==> config.mk <==
export PLATFORM = asap7
export DESIGN_NAME = gf_mult_serial
export DESIGN_NICKNAME = d
export VERILOG_FILES = /design/src/rtl/gf_pkg.sv /design/src/rtl/gf_digit_step.sv /design/src/rtl/gf_mult_serial.sv
export SDC_FILE = /design/constraint.sdc
export NUM_CORES = 1
export LEC_CHECK = 0
export ABC_CLOCK_PERIOD_IN_PS = 320
export BUFFER_PORTS_ARGS = -buffer_cell BUFx2_ASAP7_75t_R
export CAP_MARGIN = 25
export CORE_MARGIN = 0.5
export CORE_UTILIZATION = 40
export CORNER = WC
export CTS_CLUSTER_DIAMETER = 8
export CTS_CLUSTER_SIZE = 24
export DETAILED_ROUTE_END_ITERATION = 7
export SYNTH_ARGS = -nofsm -noshare
export SYNTH_HDL_FRONTEND = slang
export SYNTH_SLANG_ARGS = --single-unit
==> constraint.sdc <==
# times in ps, capacitances in fF
create_clock -name clk -period 320 [get_ports clk]
set_input_delay 32 -clock clk [delete_from_list [all_inputs] [get_ports clk]]
set_output_delay 32 -clock clk [all_outputs]
set_load 10 [all_outputs]
==> src/rtl/gf_pkg.sv <==
// Shared GF(2^M) definitions: default field, FSM state type and digit-serial helpers.
// Helpers work on GF_W-bit vectors; callers pass the live field degree m (m <= GF_W).
package gf_pkg;

  localparam int GF_W = 32;
  localparam int GF_M_DEFAULT = 9;
  localparam logic [GF_W-1:0] GF_POLY_DEFAULT = 32'h0000_0011;
  localparam logic [GF_W-1:0] GF_ONE = 32'h0000_0001;

  typedef enum logic [1:0] {IDLE, RUN, DONE} gf_state_e;

  function automatic logic [GF_W-1:0] gf_mask(input int m);
    logic [GF_W-1:0] r;
    r = '0;
    for (int i = 0; i < GF_W; i++) begin
      r[i] = (i < m);
    end
    return r;
  endfunction

  // Multiply by x^digit, folding x^m back in through poly after every single shift.
  function automatic logic [GF_W-1:0] gf_xtime_d(input logic [GF_W-1:0] acc,
                                                 input int digit,
                                                 input logic [GF_W-1:0] poly,
                                                 input int m);
    logic [GF_W-1:0] r;
    logic msb;
    r = acc;
    for (int i = 0; i < GF_W; i++) begin
      if (i < digit) begin
        msb = |(r & (GF_ONE << (m - 1)));
        r = (r << 1) & gf_mask(m);
        if (msb) r = r ^ (poly & gf_mask(m));
      end
    end
    return r;
  endfunction

  function automatic logic [GF_W-1:0] gf_mul_digit(input logic [GF_W-1:0] a,
                                                   input logic [GF_W-1:0] d,
                                                   input int digit,
                                                   input logic [GF_W-1:0] poly,
                                                   input int m);
    logic [GF_W-1:0] r;
    r = '0;
    for (int j = GF_W - 1; j >= 0; j--) begin
      if (j < digit) begin
        r = gf_xtime_d(r, 1, poly, m);
        if (|((d >> j) & GF_ONE)) r = r ^ a;
      end
    end
    return r;
  endfunction

endpackage

==> src/rtl/gf_digit_step.sv <==
// One digit-serial iteration: acc_next = acc * x^DIGIT mod P  XOR  a * d mod P.
module gf_digit_step
  import gf_pkg::*;
#(
  parameter int M = GF_M_DEFAULT,
  parameter logic [M-1:0] POLY = GF_POLY_DEFAULT[M-1:0],
  parameter int DIGIT = 1
) (
  input  logic [M-1:0]     acc,
  input  logic [M-1:0]     a,
  input  logic [DIGIT-1:0] d,
  output logic [M-1:0]     acc_next
);

  always_comb begin
    acc_next = M'(gf_xtime_d(GF_W'(acc), DIGIT, GF_W'(POLY), M) ^
                  gf_mul_digit(GF_W'(a), GF_W'(d), DIGIT, GF_W'(POLY), M));
  end

endmodule

==> src/rtl/gf_mult_serial.sv <==
// Digit-serial GF(2^M) multiplier with valid/ready handshakes on both sides.
// Define GF_MAC_EN to add operand in_c, giving out_p = A*B XOR C.
module gf_mult_serial
  import gf_pkg::*;
#(
  parameter int M = GF_M_DEFAULT,
  parameter logic [M-1:0] POLY = GF_POLY_DEFAULT[M-1:0],
  parameter int DIGIT = 1
) (
  input  logic         clk,
  input  logic         rst_n,
  input  logic         in_valid,
  output logic         in_ready,
  input  logic [M-1:0] in_a,
  input  logic [M-1:0] in_b,
`ifdef GF_MAC_EN
  input  logic [M-1:0] in_c,
`endif
  output logic         out_valid,
  input  logic         out_ready,
  output logic [M-1:0] out_p,
  output logic         busy
);

  localparam int NCYC = (M + DIGIT - 1) / DIGIT;
  localparam int BW = NCYC * DIGIT;
  localparam int CW = (NCYC > 1) ? $clog2(NCYC) : 1;

  gf_state_e state_q, state_d;
  logic [M-1:0]  a_q, a_d;
  logic [BW-1:0] b_q, b_d;
  logic [M-1:0]  acc_q, acc_d;
  logic [CW-1:0] cnt_q, cnt_d;
  logic [M-1:0]  out_p_q, out_p_d;
  logic [M-1:0]  acc_next;
  logic [M-1:0]  acc_init;
  logic [DIGIT-1:0] digit;

`ifdef GF_MAC_EN
  assign acc_init = in_c;
`else
  assign acc_init = '0;
`endif

  // B is shifted left each step, so the top slice is always the next digit (MSB-first).
  assign digit = b_q[BW-1 -: DIGIT];

  gf_digit_step #(
    .M(M),
    .POLY(POLY),
    .DIGIT(DIGIT)
  ) u_step (
    .acc(acc_q),
    .a(a_q),
    .d(digit),
    .acc_next(acc_next)
  );

  always_comb begin
    state_d   = state_q;
    a_d       = a_q;
    b_d       = b_q;
    acc_d     = acc_q;
    cnt_d     = cnt_q;
    out_p_d   = out_p_q;
    in_ready  = 1'b0;
    out_valid = 1'b0;
    busy      = 1'b0;

    case (state_q)
      IDLE: begin
        in_ready = 1'b1;
      end
      RUN: begin
        busy  = 1'b1;
        acc_d = acc_next;
        b_d   = b_q << DIGIT;
        if (cnt_q == '0) begin
          out_p_d = acc_next;
          state_d = DONE;
        end else begin
          cnt_d = cnt_q - 1'b1;
        end
      end
      DONE: begin
        out_valid = 1'b1;
        in_ready  = out_ready;
        if (out_ready && !in_valid) state_d = IDLE;
      end
      default: state_d = IDLE;
    endcase

    // Accept overrides the DONE->IDLE exit, giving back-to-back retire and capture.
    if (in_valid && in_ready) begin
      a_d     = in_a;
      b_d     = BW'(in_b);
      acc_d   = acc_init;
      cnt_d   = CW'(NCYC - 1);
      state_d = RUN;
    end
  end

  always_ff @(posedge clk or negedge rst_n) begin
    if (!rst_n) begin
      state_q <= IDLE;
      a_q     <= '0;
      b_q     <= '0;
      acc_q   <= '0;
      cnt_q   <= '0;
      out_p_q <= '0;
    end else begin
      state_q <= state_d;
      a_q     <= a_d;
      b_q     <= b_d;
      acc_q   <= acc_d;
      cnt_q   <= cnt_d;
      out_p_q <= out_p_d;
    end
  end

  assign out_p = out_p_q;

endmodule

Word level (Yosys, flattened, before mapping)
Cells that the tools add are included.

storage, ports and cells
  output and inout port bits = 12
  input bits = 22
  word-level logic and storage cells = 40
  register bits = 42

operators by class
  bitwise operators = 2
  add/subtract/negate cells = 1
  reduce and logical (&&, ||, !) cells = 9
  multiplexer cells = 16
  eq/ne operators = 6

operators with widths
  cell                                                                      count
  9-bit two-way mux                                                         5
  4-bit two-way mux                                                         3
  9-bit XOR                                                                 1
  2-bit two-way mux                                                         3
  3-bit inequality test (second input constant)                             2
  2-bit case mux with 3 select lines                                        1
  5-bit two-way mux                                                         1
  4-bit logical NOT                                                         1
  2-bit AND reduction                                                       2
  4-bit by 1-bit subtractor with 4-bit output (second input constant)       1
  3-bit AND reduction                                                       1
  2-bit by 1-bit == test with 1-bit output (second input constant)          1
  2-bit == test (second input constant)                                     1
  1-bit logical AND                                                         2
  2-bit logical NOT                                                         1
  1-bit two-way mux                                                         2
  2-bit by 1-bit inequality test with 1-bit output (second input constant)  1
  2-bit inequality test (second input constant)                             1
  2-bit NOT                                                                 1
  1-bit case mux with 2 select lines                                        1
  2-bit nonzero test                                                        1
  1-bit logical NOT                                                         1

Longest topological paths before layout
Gate-level depths: netlist of run 1.

  depth after elaboration = 5
  depth in mapped cells = 7
  gate-level depth less buffers = 5

Hierarchy
A second synthesis of run 1 with hierarchy kept.

second synthesis, totals
  cell total of the unflattened synthesis = 226
  area, all modules = 33.549 um2

modules (own cells, without submodules)
  module          instances  cells an instance  seq. area each (um2)  area an instance (um2)
  gf_mult_serial  1          206                15.921                30.705
  gf_digit_step   1          20                 0.000                 2.843

Worst setup path before layout of run 1
No wires, ideal clock.

  path type = register -> register
  start = reg state_q[1]
  end = reg acc_q[0]
  period minus slack after synthesis = 356.4 ps
  data required time = 285.8 ps
  library setup time = 34.2 ps
  arrival = 322.2 ps
  setup slack = -36.4 ps
  cell stages (with the launch flop) = 8
  path buffers = 3
  cells stage by stage = DFFASRHQNx1 OA21x2 BUFx6f AND2x4 BUFx12f BUFx12f OAI21x1 OA21x2

between the ends
  word-level cells in the longest chain between the ends = 4
  elaborated cells between the ends (all ways) = 7
  those cells by class = eq/ne: 2; mux: 2; reduce/logical: 3

RTL lines
  item                                                     RTL line               source
  start, declared                                          gf_mult_serial.sv:29   gf_state_e state_q, state_d;
  start signal, assigned                                   gf_mult_serial.sv:112  state_q <= state_d;
  2-bit == test or 2-bit logical NOT (tied branches)       gf_mult_serial.sv:70   case (state_q)
  1-bit case mux with 2 select lines *                     gf_mult_serial.sv:70
  via in_ready                                             gf_mult_serial.sv:13   output logic in_ready,
  1-bit logical AND *                                      gf_mult_serial.sv:94   if (in_valid && in_ready) begin
  9-bit two-way mux or 2-bit nonzero test (tied branches)  --
  end signal, assigned                                     gf_mult_serial.sv:108  acc_q <= '0;
  end signal, assigned                                     gf_mult_serial.sv:115  acc_q <= acc_d;
  end, declared                                            gf_mult_serial.sv:32   logic [M-1:0] acc_q, acc_d;

Mark *: on every way through the listed nets, which the timed path passes. The rest lies on a longest branch.
A chain may end at the register's enable or synchronous reset.

Final worst setup path of run 1
  start = reg state_q[1]
  end = reg acc_q[7]

between the ends
  word-level cells in the longest chain between the ends = 4
  elaborated cells between the ends (all ways) = 7
  those cells by class = eq/ne: 2; mux: 2; reduce/logical: 3

RTL lines
  item                                                     RTL line
  2-bit == test or 2-bit logical NOT (tied branches)       gf_mult_serial.sv:70
  1-bit case mux with 2 select lines                       gf_mult_serial.sv:70
  1-bit logical AND                                        gf_mult_serial.sv:94
  9-bit two-way mux or 2-bit nonzero test (tied branches)  --

Several ways; a longest one is shown, not always the timed one.

==> summary.md, run 1 <==
| Metric | Value |
|---|---|
| Hold crit path type | `input pin to flop` |
| DR WL/cell | `1.31 µm` |
| Crit path launch type | `flop` |
| LEAKAGE | `410 nW` |
| Area share of the leading cell type in the synthesized netlist | `0.521` |
| Detailed-route via count | `2,114` |
| R2R depth | `6` |
| Relative area change from synthesis to final layout | `40.1%` |
| Post-route cell area | `42.8 µm²` |
| DRC marker count from the first detailed-route iteration | `18` |
| Total wire length after detailed routing | `517 µm` |
| Half-perimeter wire length of the detailed placement result | `355 µm` |
| Vias in the first global route | `2,035` |
| Sequential area share after synthesis | `0.521` |
| Antenna cells | `0` |
| Max-slew violation count | `0` |
| Highest attainable clock frequency | `2850 MHz` |
| Number of buffers added on ports | `33` |
| Congestion Overflow GR | `0` |
| Count of TritonRoute iterations in the first routing pass | `2` |
| Post-synthesis cell type with the largest combined area | `DFFASRHQNx1` |
| Number of sinks handled by clock tree synthesis | `42` |
| Data required, critical path | `373 ps` |
| Power per cell area | `19,800 nW/µm²` |
| Fraction of final layout cells sized beyond drive strength 1 | `0.508` |
| TritonCTS clock tree | `done` |
| Setup TNS Final | `-860 ps` |
| Clock Root Buffer | `BUFx2` |
| Final hold viol count | `0` |
| Worst Max-Slew Pin Slew | `109 ps` |
| Unique masters post-synth | `24` |
| Final hold slack | `9.69 ps` |
| Register bit count reported by yosys | `42` |
| Failing checks | `setup timing` |
| Max-cap violations | `0` |
| RSZ-0062 raised after global routing | `yes` |
| Clock period minus worst slack | `351 ps` |
| Slack of the critical path | `-30.9 ps` |
| Most common library cell in the layout ignoring fill and taps | `BUFx2` |
| Pre-CTS setup slack | `-13.7 ps` |
| Data arrival time of the critical path | `404 ps` |
| Clock insertion delay at the later pin of the skew report | `80 ps` |
| First-pass GRT wire length | `888 µm` |
| Maximum root-to-sink buffer count | `2` |
| Placeable Area | `75.1 µm²` |
| Die span in x | `9.74 µm` |
| Maximum fanout count along the critical path | `7` |
| Result of the run | `finished, violations left` |
| Filler cell count | `441` |
| Post-synthesis compound-gate area fraction | `0.211` |
| Adder-cell share of the synthesized area | `0` |
| Element type at the critical path end | `flop` |
| Die outline height | `9.74 µm` |
| Mapped Avg Cell Area | `0.157 µm²` |
| Instance area at placement | `36.9 µm²` |
| Htree depth | `2` |
| Share of the cycle needed by the critical path after routing | `1.10` |
| Placement row count | `32` |
| Kind of critical path | `flop to flop` |
| Drt via density | `5.35` |
| Number of CTS-inserted buffers | `5` |
| Max VDD drop | `4720 µV` |
| Clock-pin slew on the worst setup and hold paths | `54 ps` |
| Post-synth design cell area | `30.6 µm²` |
| Global router's overall resource usage | `0.0721` |
| Synthesis Warnings | `1` |
| Total DRC errors in the routed layout | `0` |
| Cells after Synth | `195` |
| Post-route clock skew | `8.83 ps` |
| Effective utilization at floorplan | `0.407` |
| Cell types occupying the most area after synthesis | `DFFASRHQNx1 (52%), OA21x2 (7.3%), NOR2x1 (5.4%)` |
| Routed Antenna Nets | `0` |
| Total of endpoints with negative setup slack in the final report | `39` |
| I/O pin count | `34` |
| Dominant combinational cell family by area after synthesis | `compound AO/OA/AOI/OAI gates` |
| Maximum number of pins on one net before global-route repair | `26` |
| RD Place Congestion | `0.512` |
| Hold depth | `4` |
| Die area | `94.9 µm²` |
| Headroom to the max-slew limit | `0.661` |
| Highest-count cells in the layout ignoring fill and taps | `BUFx2 (79), DFFASRHQNx1 (42), TIEHIx1 (42), INVx1 (22), OA21x2 (22)` |
| Simple-gate portion of the synthesized area | `0.130` |
| XOR/XNOR Fraction of Synth Area | `0.0525` |
| Layout Nets | `352` |
registers in the layout (all words and copies together), names as in the netlist:
signal / count
state_q: 2
a_q: 9
acc_q: 9
out_p: 9
b_q: 9
cnt_q: 4
report_power, final:
group          total (W)  switching [W]  leakage [nW]  internal (W)
Combinational   0.000513       0.000254           295      0.000258
Sequential      0.000263      0.0000471           102      0.000215
Clock          0.0000705      0.0000371          13.2     0.0000333
per-stage QoR:
stage,util,total power [W],cells
6_report,0.570,0.000846,395
3_3_place_gp,0.491,0.000706,341
2_1_floorplan,-,0.000652,236
3_5_place_dp,0.491,0.000709,341
5_1_grt,0.570,0.000876,395
4_1_cts,0.559,0.000828,392
worst max-delay path, stage by stage, from the launching register on:
cell	delay [ps]
DFFASRHQNx1	105
BUFx3	38
OA21x2	48
AND2x4	44
BUFx6f	36
OAI21x1	18
OA21x2	35
what timing repair did:
item | in CTS | in global routing
hold endpoints to repair | 35 | 1
hold buffers | 31 | 1
endpoints found under the setup margin | 32 | 44
setup buffers | 8 | 2
gates cloned | 4 | 0
resized for setup | 26 | 17
pin swaps | 9 | 12
final timing paths:
check                           start         end  slack (ps)
min                         out_ready  state_q[1]          10
min in group asynchronous       rst_n    acc_q[1]          21
max reg2reg                state_q[1]    acc_q[7]         -31
max                        state_q[1]    acc_q[7]         -31
max in group asynchronous       rst_n      b_q[2]         254
min reg2reg                  out_p[1]    out_p[1]         104
final cells by class:
class | instances | area, µm² | area share
Inverter | 24 | 1.08 | 0.0252
Timing Repair Buffer | 98 | 8.27 | 0.193
Sequential cell | 42 | 15.9 | 0.372
Tie cell | 42 | 1.84 | 0.0429
Multi-Input combinational cell | 117 | 13.0 | 0.304
Clock buffer | 8 | 0.816 | 0.0191
Tap cell | 64 | 1.87 | 0.0436
cells in the mapped netlist:
master,number
AND2x2,2
AND2x4,1
AND3x1,2
AND4x1,1
AND5x1,1
AO21x1,12
AO21x2,8
AO32x1,8
AOI21x1,2
BUFx12f,2
BUFx2,4
BUFx3,3
BUFx6f,3
DFFASRHQNx1,42
INVx1,23
INVx2,1
NAND2x1,14
NOR2x1,19
OA21x2,22
OAI21x1,10
OR3x1,3
OR4x1,1
TIEHIx1,1
XNOR2x2,10
layer usage:
metal	global-route usage	vias to the layer above	wire [µm]
M6	0	0	0
M1	-	866	-
M3	0.145	89	261
M4	0.0203	24	29
M2	0.163	1135	210
M7	0	-	0
M5	0.0246	0	16
logic make-up (layout without fill, tap and decap cells):
| kind of cell | after synthesis | count (layout) |
|---|---|---|
| AOI/OAI and AO/OA | 62 | 62 |
| xor gates and xnor gates | 10 | 10 |
| buffers and inverters | 36 | 130 |
| other | 1 | 42 |
| DFF | 42 | 42 |
| and+or+nand+nor | 44 | 45 |
Power figures use the tool's default switching activity.
==> inputs of run 2 (changes only) <==
--- a/config.mk
+++ b/config.mk
@@ -8,7 +8,7 @@
 export ABC_CLOCK_PERIOD_IN_PS = 320
 export BUFFER_PORTS_ARGS = -buffer_cell BUFx2_ASAP7_75t_R
 export CAP_MARGIN = 25
-export CORE_MARGIN = 0.5
+export CORE_MARGIN = 1.5
 export CORE_UTILIZATION = 40
 export CORNER = WC
 export CTS_CLUSTER_DIAMETER = 8
==> run 2 against run 1 <==
Effect of this change:
- the run still ends with setup timing unresolved
- via count grew 3.5%
- first-iteration DRC count grew 100%
- largest power group unchanged
- largest cell class unchanged
- setup slack lost 21 ps
- hold slack lost 2.6 ps
==> summary.md, run 2 (synthesized netlist as in run 1, its figures left out) <==
| Metric | Value |
|---|---|
| Kind of critical path | `flop to flop` |
| Effective utilization at floorplan | `0.420 (+0.0131)` |
| Hold crit path type | `input pin to flop` |
| DR WL/cell | `1.43 µm (+9.3%)` |
| Fraction of final layout cells sized beyond drive strength 1 | `0.482 (-0.0257)` |
| WL M4 | `45 µm (+55%)` |
| Post-route clock skew | `8.72 ps (-0.107 ps)` |
| Critical path startpoint | `state_q[1]` |
| Global router's overall resource usage | `0.0510 (-0.0211)` |
| Placement row count | `31 (-3.1%)` |
| Clock period minus worst slack | `372 ps (+21.2 ps)` |
| TritonCTS clock tree | `done` |
| First-pass GRT wire length | `915 µm (+3.0%)` |
| Worst-case register-to-register setup slack | `-52 ps (-21 ps)` |
| Clock Root Buffer | `BUFx2` |
| Total of endpoints with negative setup slack in the final report | `44 (+13%)` |
| Slack of the critical path | `-52.1 ps (-21.2 ps)` |
| Hold depth | `4 (unchanged)` |
| Die outline height | `11.7 µm (+21%)` |
| Highest-count cells in the layout ignoring fill and taps | `BUFx2 (79), DFFASRHQNx1 (42), TIEHIx1 (42), INVx1 (22), OA21x2 (22)` |
| Vias in the first global route | `2,048 (+0.64%)` |
| Final hold slack | `7.09 ps (-2.60 ps)` |
| Placed instance count | `341 (unchanged)` |
| DRC marker count from the first detailed-route iteration | `36 (+18)` |
| Maximum root-to-sink buffer count | `2 (unchanged)` |
| Layout Nets | `353 (+0.28%)` |
| Headroom to the max-slew limit | `0.675 (+0.0142)` |
| Filler cell count | `402 (-8.8%)` |
| Max-cap violations | `0 (unchanged)` |
| Number of sinks handled by clock tree synthesis | `42 (unchanged)` |
| Worst flop-to-flop path startpoint | `state_q[1]` |
| Detailed-route via count | `2,188 (+3.5%)` |
| Failing checks | `setup timing` |
| Finished Core Util | `0.585 (+0.0148)` |
| I/O pin count | `34 (unchanged)` |
| Antenna cells | `0 (unchanged)` |
| Drt via density | `5.58 (+4.3%)` |
| Maximum fanout count along the critical path | `8 (+1)` |
| Number of CTS-inserted buffers | `5 (unchanged)` |
| Half-perimeter wire length of the detailed placement result | `393 µm (+11%)` |
| Clock insertion delay at the later pin of the skew report | `79 ps (-2 ps)` |
| M3 layer wire length in the routed design | `262 µm (+0.38%)` |
| R2R depth | `6 (unchanged)` |
| Share of the cycle needed by the critical path after routing | `1.16 (+0.0662)` |
| Power per cell area | `19,600 nW/µm² (-0.67%)` |
| LEAKAGE | `414 nW (+0.90%)` |
| RR Endpoint | `b_q[6]` |
| M2 Wirelength | `230 µm (+9.5%)` |
| Die span in x | `11.7 µm (+21%)` |
| Placeable Area | `72.8 µm² (-3.1%)` |
| Max-slew violation count | `0 (unchanged)` |
| Setup TNS Final | `-1634 ps (-774 ps)` |
| Worst Max-Slew Pin Slew | `104 ps (-4.56 ps)` |
| Number of buffers added on ports | `33 (unchanged)` |
| Total DRC errors in the routed layout | `0 (unchanged)` |
| Pre-CTS setup slack | `-14.7 ps (-0.992 ps)` |
| Crit path launch type | `flop` |
| Post-layout instance count excluding filler cells | `392 (-0.76%)` |
| Routed Antenna Nets | `0 (unchanged)` |
| Htree depth | `2 (unchanged)` |
| Final hold viol count | `0 (unchanged)` |
| Count of TritonRoute iterations in the first routing pass | `2 (unchanged)` |
| Congestion Overflow GR | `0 (unchanged)` |
| Max VDD drop | `4510 µV (-4.5%)` |
| Element type at the critical path end | `flop` |
| Relative area change from synthesis to final layout | `39.3%` |
| RD Place Congestion | `0.518 (+1.2%)` |
| Data arrival time of the critical path | `446 ps (+42 ps)` |
| Hold EP | `state_q[1]` |
| RSZ-0062 raised after global routing | `yes` |
| Data required, critical path | `394 ps (+21 ps)` |
| Result of the run | `finished, violations left` |
| Total wire length after detailed routing | `561 µm (+8.5%)` |
| Most common library cell in the layout ignoring fill and taps | `BUFx2` |
| Highest attainable clock frequency | `2690 MHz (-5.7%)` |
| Die area | `138 µm² (+45%)` |
| Maximum number of pins on one net before global-route repair | `27 (+3.8%)` |
| Clock-pin slew on the worst setup and hold paths | `54 ps (about the same)` |
| Launch instance of the worst min-delay path | `out_ready` |
==> run 2: worst max-delay path by stage <==
stage / slack [ps] / cells past startpoint / endpoint
finish: -52 / 6 / b_q[6]
detailed placement: -15 / 5 / acc_q[7]
global placement: -12 / 5 / a_q[3]
CTS: -46 / 6 / acc_q[4]
floorplan: -36 / 7 / acc_q[0]
global route: -56 / 6 / b_q[2]
==> run 2: through the flow <==
step                      area [µm²]  total power (W)
after global routing            42.6         0.000866
after global placement          37.1         0.000712
after detailed placement        37.1         0.000715
final                           42.6         0.000835
after floorplan                 32.5         0.000652
after CTS                       40.5         0.000807
==> run 2: cell type report <==
class / count / area, µm² / area share
Inverter: 24 / 1.08 / 0.0254
Multi-Input combinational cell: 116 / 12.6 / 0.295
Timing Repair Buffer: 100 / 8.81 / 0.207
Clock buffer: 6 / 0.539 / 0.0127
Tap cell: 62 / 1.81 / 0.0425
Sequential cell: 42 / 15.9 / 0.374
Tie cell: 42 / 1.84 / 0.0432
==> run 2: power by group <==
| group | switching [W] | total, W | internal, W | leakage, nW |
|---|---|---|---|---|
| sequential | 0.0000451 | 0.000261 | 0.000215 | 102 |
| combinational | 0.000254 | 0.000518 | 0.000264 | 304 |
| clock | 0.0000351 | 0.0000559 | 0.0000208 | 8.02 |
| total | 0.000334 | 0.000835 | 0.000500 | 414 |
==> run 2: critical path, stage by stage, from the launching register on <==
cell         delay, ps
DFFASRHQNx1        116
BUFx3               43
OA21x2              43
AND2x6              47
BUFx12f             32
AO32x1              45
AO21x2              39
==> run 2: per-layer routing <==
| layer | vias up | share of wire | global-route usage |
|---|---|---|---|
| M3 | 91 | 0.47 | 0.0979 |
| M5 | 0 | 0.041 | 0.0171 |
| M7 | - | 0 | 0 |
| M6 | 0 | 0 | 0 |
| M1 | 865 | - | - |
| M4 | 24 | 0.080 | 0.0201 |
| M2 | 1208 | 0.41 | 0.115 |
==> run 2: repair_timing <==
action                     in CTS  in global routing
gates cloned                    1                  0
setup buffers                   6                  5
hold buffers                   23                 10
setup endpoints to repair      40                 44
pin swaps                       2                  9
hold endpoints to repair       27                 35
resized for setup              19                 21
==> inputs of run 3 (changes only) <==
--- a/config.mk
+++ b/config.mk
@@ -14,6 +14,9 @@
 export CTS_CLUSTER_DIAMETER = 8
 export CTS_CLUSTER_SIZE = 24
 export DETAILED_ROUTE_END_ITERATION = 7
+export SKIP_LAST_GASP = 1
 export SYNTH_ARGS = -nofsm -noshare
 export SYNTH_HDL_FRONTEND = slang
+export SYNTH_HIERARCHICAL = 1
+export SYNTH_MINIMUM_KEEP_SIZE = 0
 export SYNTH_SLANG_ARGS = --single-unit
==> run 3 against run 2 <==
Effect of this change:
- the flow still finishes with violations (setup timing)
- total power grew 3.6%
- highest routed layer unchanged
- combinational power grew 8.1%
- via count grew 12%
==> summary.md, run 3 <==
| Metric | Value |
|---|---|
| Result of the run | `finished, violations left` |
| Failing checks | `setup timing` |
| Placement row count | `33 (+6.5%)` |
| First-pass GRT wire length | `1100 µm (+20%)` |
| DR WL/cell | `1.62 µm (+13%)` |
| Global router's overall resource usage | `0.0557 (+0.00473)` |
| Top_reg_cell synth | `DFFASRHQNx1` |
| Fraction of power consumed by the clock network | `0.082 (+0.015)` |
| Sequential area share after synthesis | `0.475 (-0.0464)` |
| Die outline height | `12.2 µm (+3.6%)` |
| Cell repeated most along the worst path | `BUFx3` |
| Most utilized layer in the global route result | `M3` |
| M4 demand-to-capacity share in global routing | `0.0158 (-0.00428)` |
| Highest-count cells in the layout ignoring fill and taps | `BUFx2 (78), DFFASRHQNx1 (42), TIEHIx1 (42), INVx1 (41), AO21x1 (22)` |
| Area share of the leading cell type in the synthesized netlist | `0.475 (-0.0464)` |
| Worst path slowest cell | `DFFASRHQNx1` |
| Fraction of final layout cells sized beyond drive strength 1 | `0.450 (-0.0314)` |
| Filler cell count | `439 (+9.2%)` |
| Mapped Avg Cell Area | `0.148 µm² (-5.3%)` |
| Power per cell area | `19,500 nW/µm² (-0.71%)` |
| Total DRC errors in the routed layout | `0 (unchanged)` |
| Slack of the critical path | `-40.2 ps (+11.8 ps)` |
| Routed Antenna Nets | `0 (unchanged)` |
| I/O pin count | `34 (unchanged)` |
| Antenna cells | `0 (unchanged)` |
| Post-synth design cell area | `33.5 µm² (+9.8%)` |
| Max-cap violations | `0 (unchanged)` |
| Element type at the critical path end | `output pin` |
| Combinational fraction of design power | `0.647 (+0.026)` |
| M2 GRT Util | `0.116 (+0.000741)` |
| Final hold viol count | `0 (unchanged)` |
| Cells after Synth | `226 (+16%)` |
| RSZ-0062 raised after global routing | `yes` |
| Maximum root-to-sink buffer count | `2 (unchanged)` |
| Number of buffers added on ports | `33 (unchanged)` |
| Finished Core Util | `0.546 (-0.0387)` |
| Effective utilization at floorplan | `0.413 (-0.00737)` |
| Half-perimeter wire length of the detailed placement result | `478 µm (+22%)` |
| Most repeated cell in the gate-level netlist after synthesis | `INVx1` |
| Total of endpoints with negative setup slack in the final report | `42 (-4.5%)` |
| M3 track utilization from global routing | `0.122 (+0.0242)` |
| Worst Max-Slew Pin Slew | `139 ps (+34.9 ps)` |
| Total power draw | `0.000865 W (+3.6%)` |
| Switching share of power | `0.403 (+0.00241)` |
| Top cells by count, synth | `INVx1 (43), DFFASRHQNx1 (42), AO21x1 (22)` |
| Congestion Overflow GR | `0 (unchanged)` |
| Die span in x | `12.2 µm (+3.6%)` |
| Max-slew violation count | `0 (unchanged)` |
| Worst flop-to-flop path startpoint | `state_q[1]` |
| Vias in the first global route | `2,471 (+21%)` |
| XOR/XNOR Fraction of Synth Area | `0.0517 (-0.000764)` |
| Int Power | `0.000516 W (+3.2%)` |
| Data arrival time of the critical path | `328 ps (-118 ps)` |
| Max VDD drop | `4970 µV (+10%)` |
| Number of sinks handled by clock tree synthesis | `42 (unchanged)` |
| Slowest Stage Delay on Critical Path | `117 ps (about the same)` |
| Data required, critical path | `288 ps (-106 ps)` |
| Layout Nets | `374 (+5.9%)` |
| Highest attainable clock frequency | `2780 MHz (+3.3%)` |
| Total wire length after detailed routing | `678 µm (+21%)` |
| Dominant combinational cell family by area after synthesis | `compound AO/OA/AOI/OAI gates` |
| Clock period minus worst slack | `360 ps (-11.8 ps)` |
| Htree depth | `2 (unchanged)` |
| Detailed-route via count | `2,452 (+12%)` |
| Adder-cell share of the synthesized area | `0 (unchanged)` |
| Headroom to the max-slew limit | `0.566 (-0.109)` |
| Critical path startpoint | `state_q[0]` |
| Register share of total power | `0.271 (-0.041)` |
| Post-route clock skew | `8.14 ps (-0.584 ps)` |
| Unique masters post-synth | `28 (+17%)` |
| Worst path bufs/invs | `3 (+1)` |
| Die area | `148 µm² (+7.2%)` |
| Kind of critical path | `flop to output pin` |
| Count of TritonRoute iterations in the first routing pass | `3 (+1)` |
| Drt via density | `5.85 (+4.8%)` |
| DRC marker count from the first detailed-route iteration | `46 (+28%)` |
| Post-synthesis compound-gate area fraction | `0.210 (-0.000535)` |
| TritonCTS clock tree | `done` |
| Clock-pin slew on the worst setup and hold paths | `58 ps (+4 ps)` |
| Relative area change from synthesis to final layout | `32.4%` |
| Clock Root Buffer | `BUFx2` |
| Number of CTS-inserted buffers | `5 (unchanged)` |
| Switching power | `0.000348 W (+4.2%)` |
| Post-synthesis cell type with the largest combined area | `DFFASRHQNx1` |
| Launch instance of the worst min-delay path | `out_ready` |
| Synthesis Warnings | `33 (+32)` |
| Share of the cycle needed by the critical path after routing | `1.13 (-0.0370)` |
| Simple-gate portion of the synthesized area | `0.121 (-0.00852)` |
| Most common library cell in the layout ignoring fill and taps | `BUFx2` |
| LEAKAGE | `440 nW (+6.3%)` |
| CP delay by family, top | `flip-flops` |
| Placeable Area | `81.3 µm² (+12%)` |
| Clock insertion delay at the later pin of the skew report | `80 ps (about the same)` |
| Maximum fanout count along the critical path | `4 (-4)` |
| Cells traversed along the worst timing path | `BUFx3 -> OA21x2 -> BUFx3 -> BUFx6f` |
| Crit path launch type | `flop` |
| Hold crit path type | `input pin to flop` |
| Register bit count reported by yosys | `42 (unchanged)` |
| Maximum number of pins on one net before global-route repair | `23 (-15%)` |
| Async set-or-reset flop fraction in the synthesized netlist | `1.00 (unchanged)` |
| RD Place Congestion | `0.524 (+1.1%)` |
| Cell types occupying the most area after synthesis | `DFFASRHQNx1 (47%), AO21x1 (5.7%), BUFx6f (5.6%)` |
run 3: path summary, 6_finish.rpt:
check	slack [ps]	cells past startpoint	endpoint
max reg2reg	-39	4	b_q[3]
max in group asynchronous	238	4	cnt_q[2]
min reg2reg	102	2	a_q[1]
min	6	4	state_q[1]
max	-40	4	in_ready
min in group asynchronous	12	4	a_q[6]
run 3: per-layer routing:
layer	routed length, µm	part of all wire
M2	256	0.38
M3	345	0.51
M4	53	0.078
M5	22	0.032
M6	0	0
M7	0	0
run 3: power by group through the flow:
stage,Clock [W],Sequential (W),Combinational [W]
after floorplan,0,0.000239,0.000475
after global placement,0,0.000237,0.000490
after detailed placement,0,0.000239,0.000493
after CTS,0.0000721,0.000235,0.000549
after global routing,0.0000757,0.000238,0.000583
final,0.0000710,0.000234,0.000560
run 3: cells by family after synthesis:
| logic type | count (synthesis) |
|---|---|
| AOI/OAI and AO/OA | 66 |
| buffers and inverters | 66 |
| DFF | 42 |
| and+or+nand+nor | 41 |
| xor gates and xnor gates | 10 |
| other | 1 |
run 3: worst register-to-register path: cells and delay by family, from the launching register on:
| kind | cells | stage delay [ps] |
|---|---|---|
| flops | 1 | 123 |
| compound gates | 3 | 168 |
| buf+inv | 1 | 43 |
run 3: cell type report:
| cell class | count | area (µm²) | share of cell area |
|---|---|---|---|
| Multi-Input combinational cell | 119 | 13.3 | 0.298 |
| Sequential cell | 42 | 15.9 | 0.359 |
| Tie cell | 42 | 1.84 | 0.0414 |
| Tap cell | 66 | 1.92 | 0.0433 |
| Timing Repair Buffer | 99 | 8.72 | 0.196 |
| Inverter | 43 | 1.94 | 0.0437 |
| Clock buffer | 8 | 0.816 | 0.0184 |
run 3: repair_timing:
action,CTS,global route
setup buffers,15,1
hold endpoints to repair,39,0
hold buffers,23,0
endpoints found under the setup margin,38,45
gates cloned,4,1
pin swaps,5,4
gates resized for setup,27,12
run 3: per-stage QoR:
step	setup WS [ps]	instances	setup TNS (ps)	hold WS, ps	area, µm²
5_1_grt	-56.2	419	-1493	0.789	44.4
3_3_place_gp	-22.4	371	-228	64.1	39.5
3_5_place_dp	-27.2	371	-311	63.8	39.5
6_report	-40.2	419	-1012	5.94	44.4
4_1_cts	-41.0	418	-981	3.16	44.0
2_1_floorplan	-22.9	267	-411	3.75	35.4
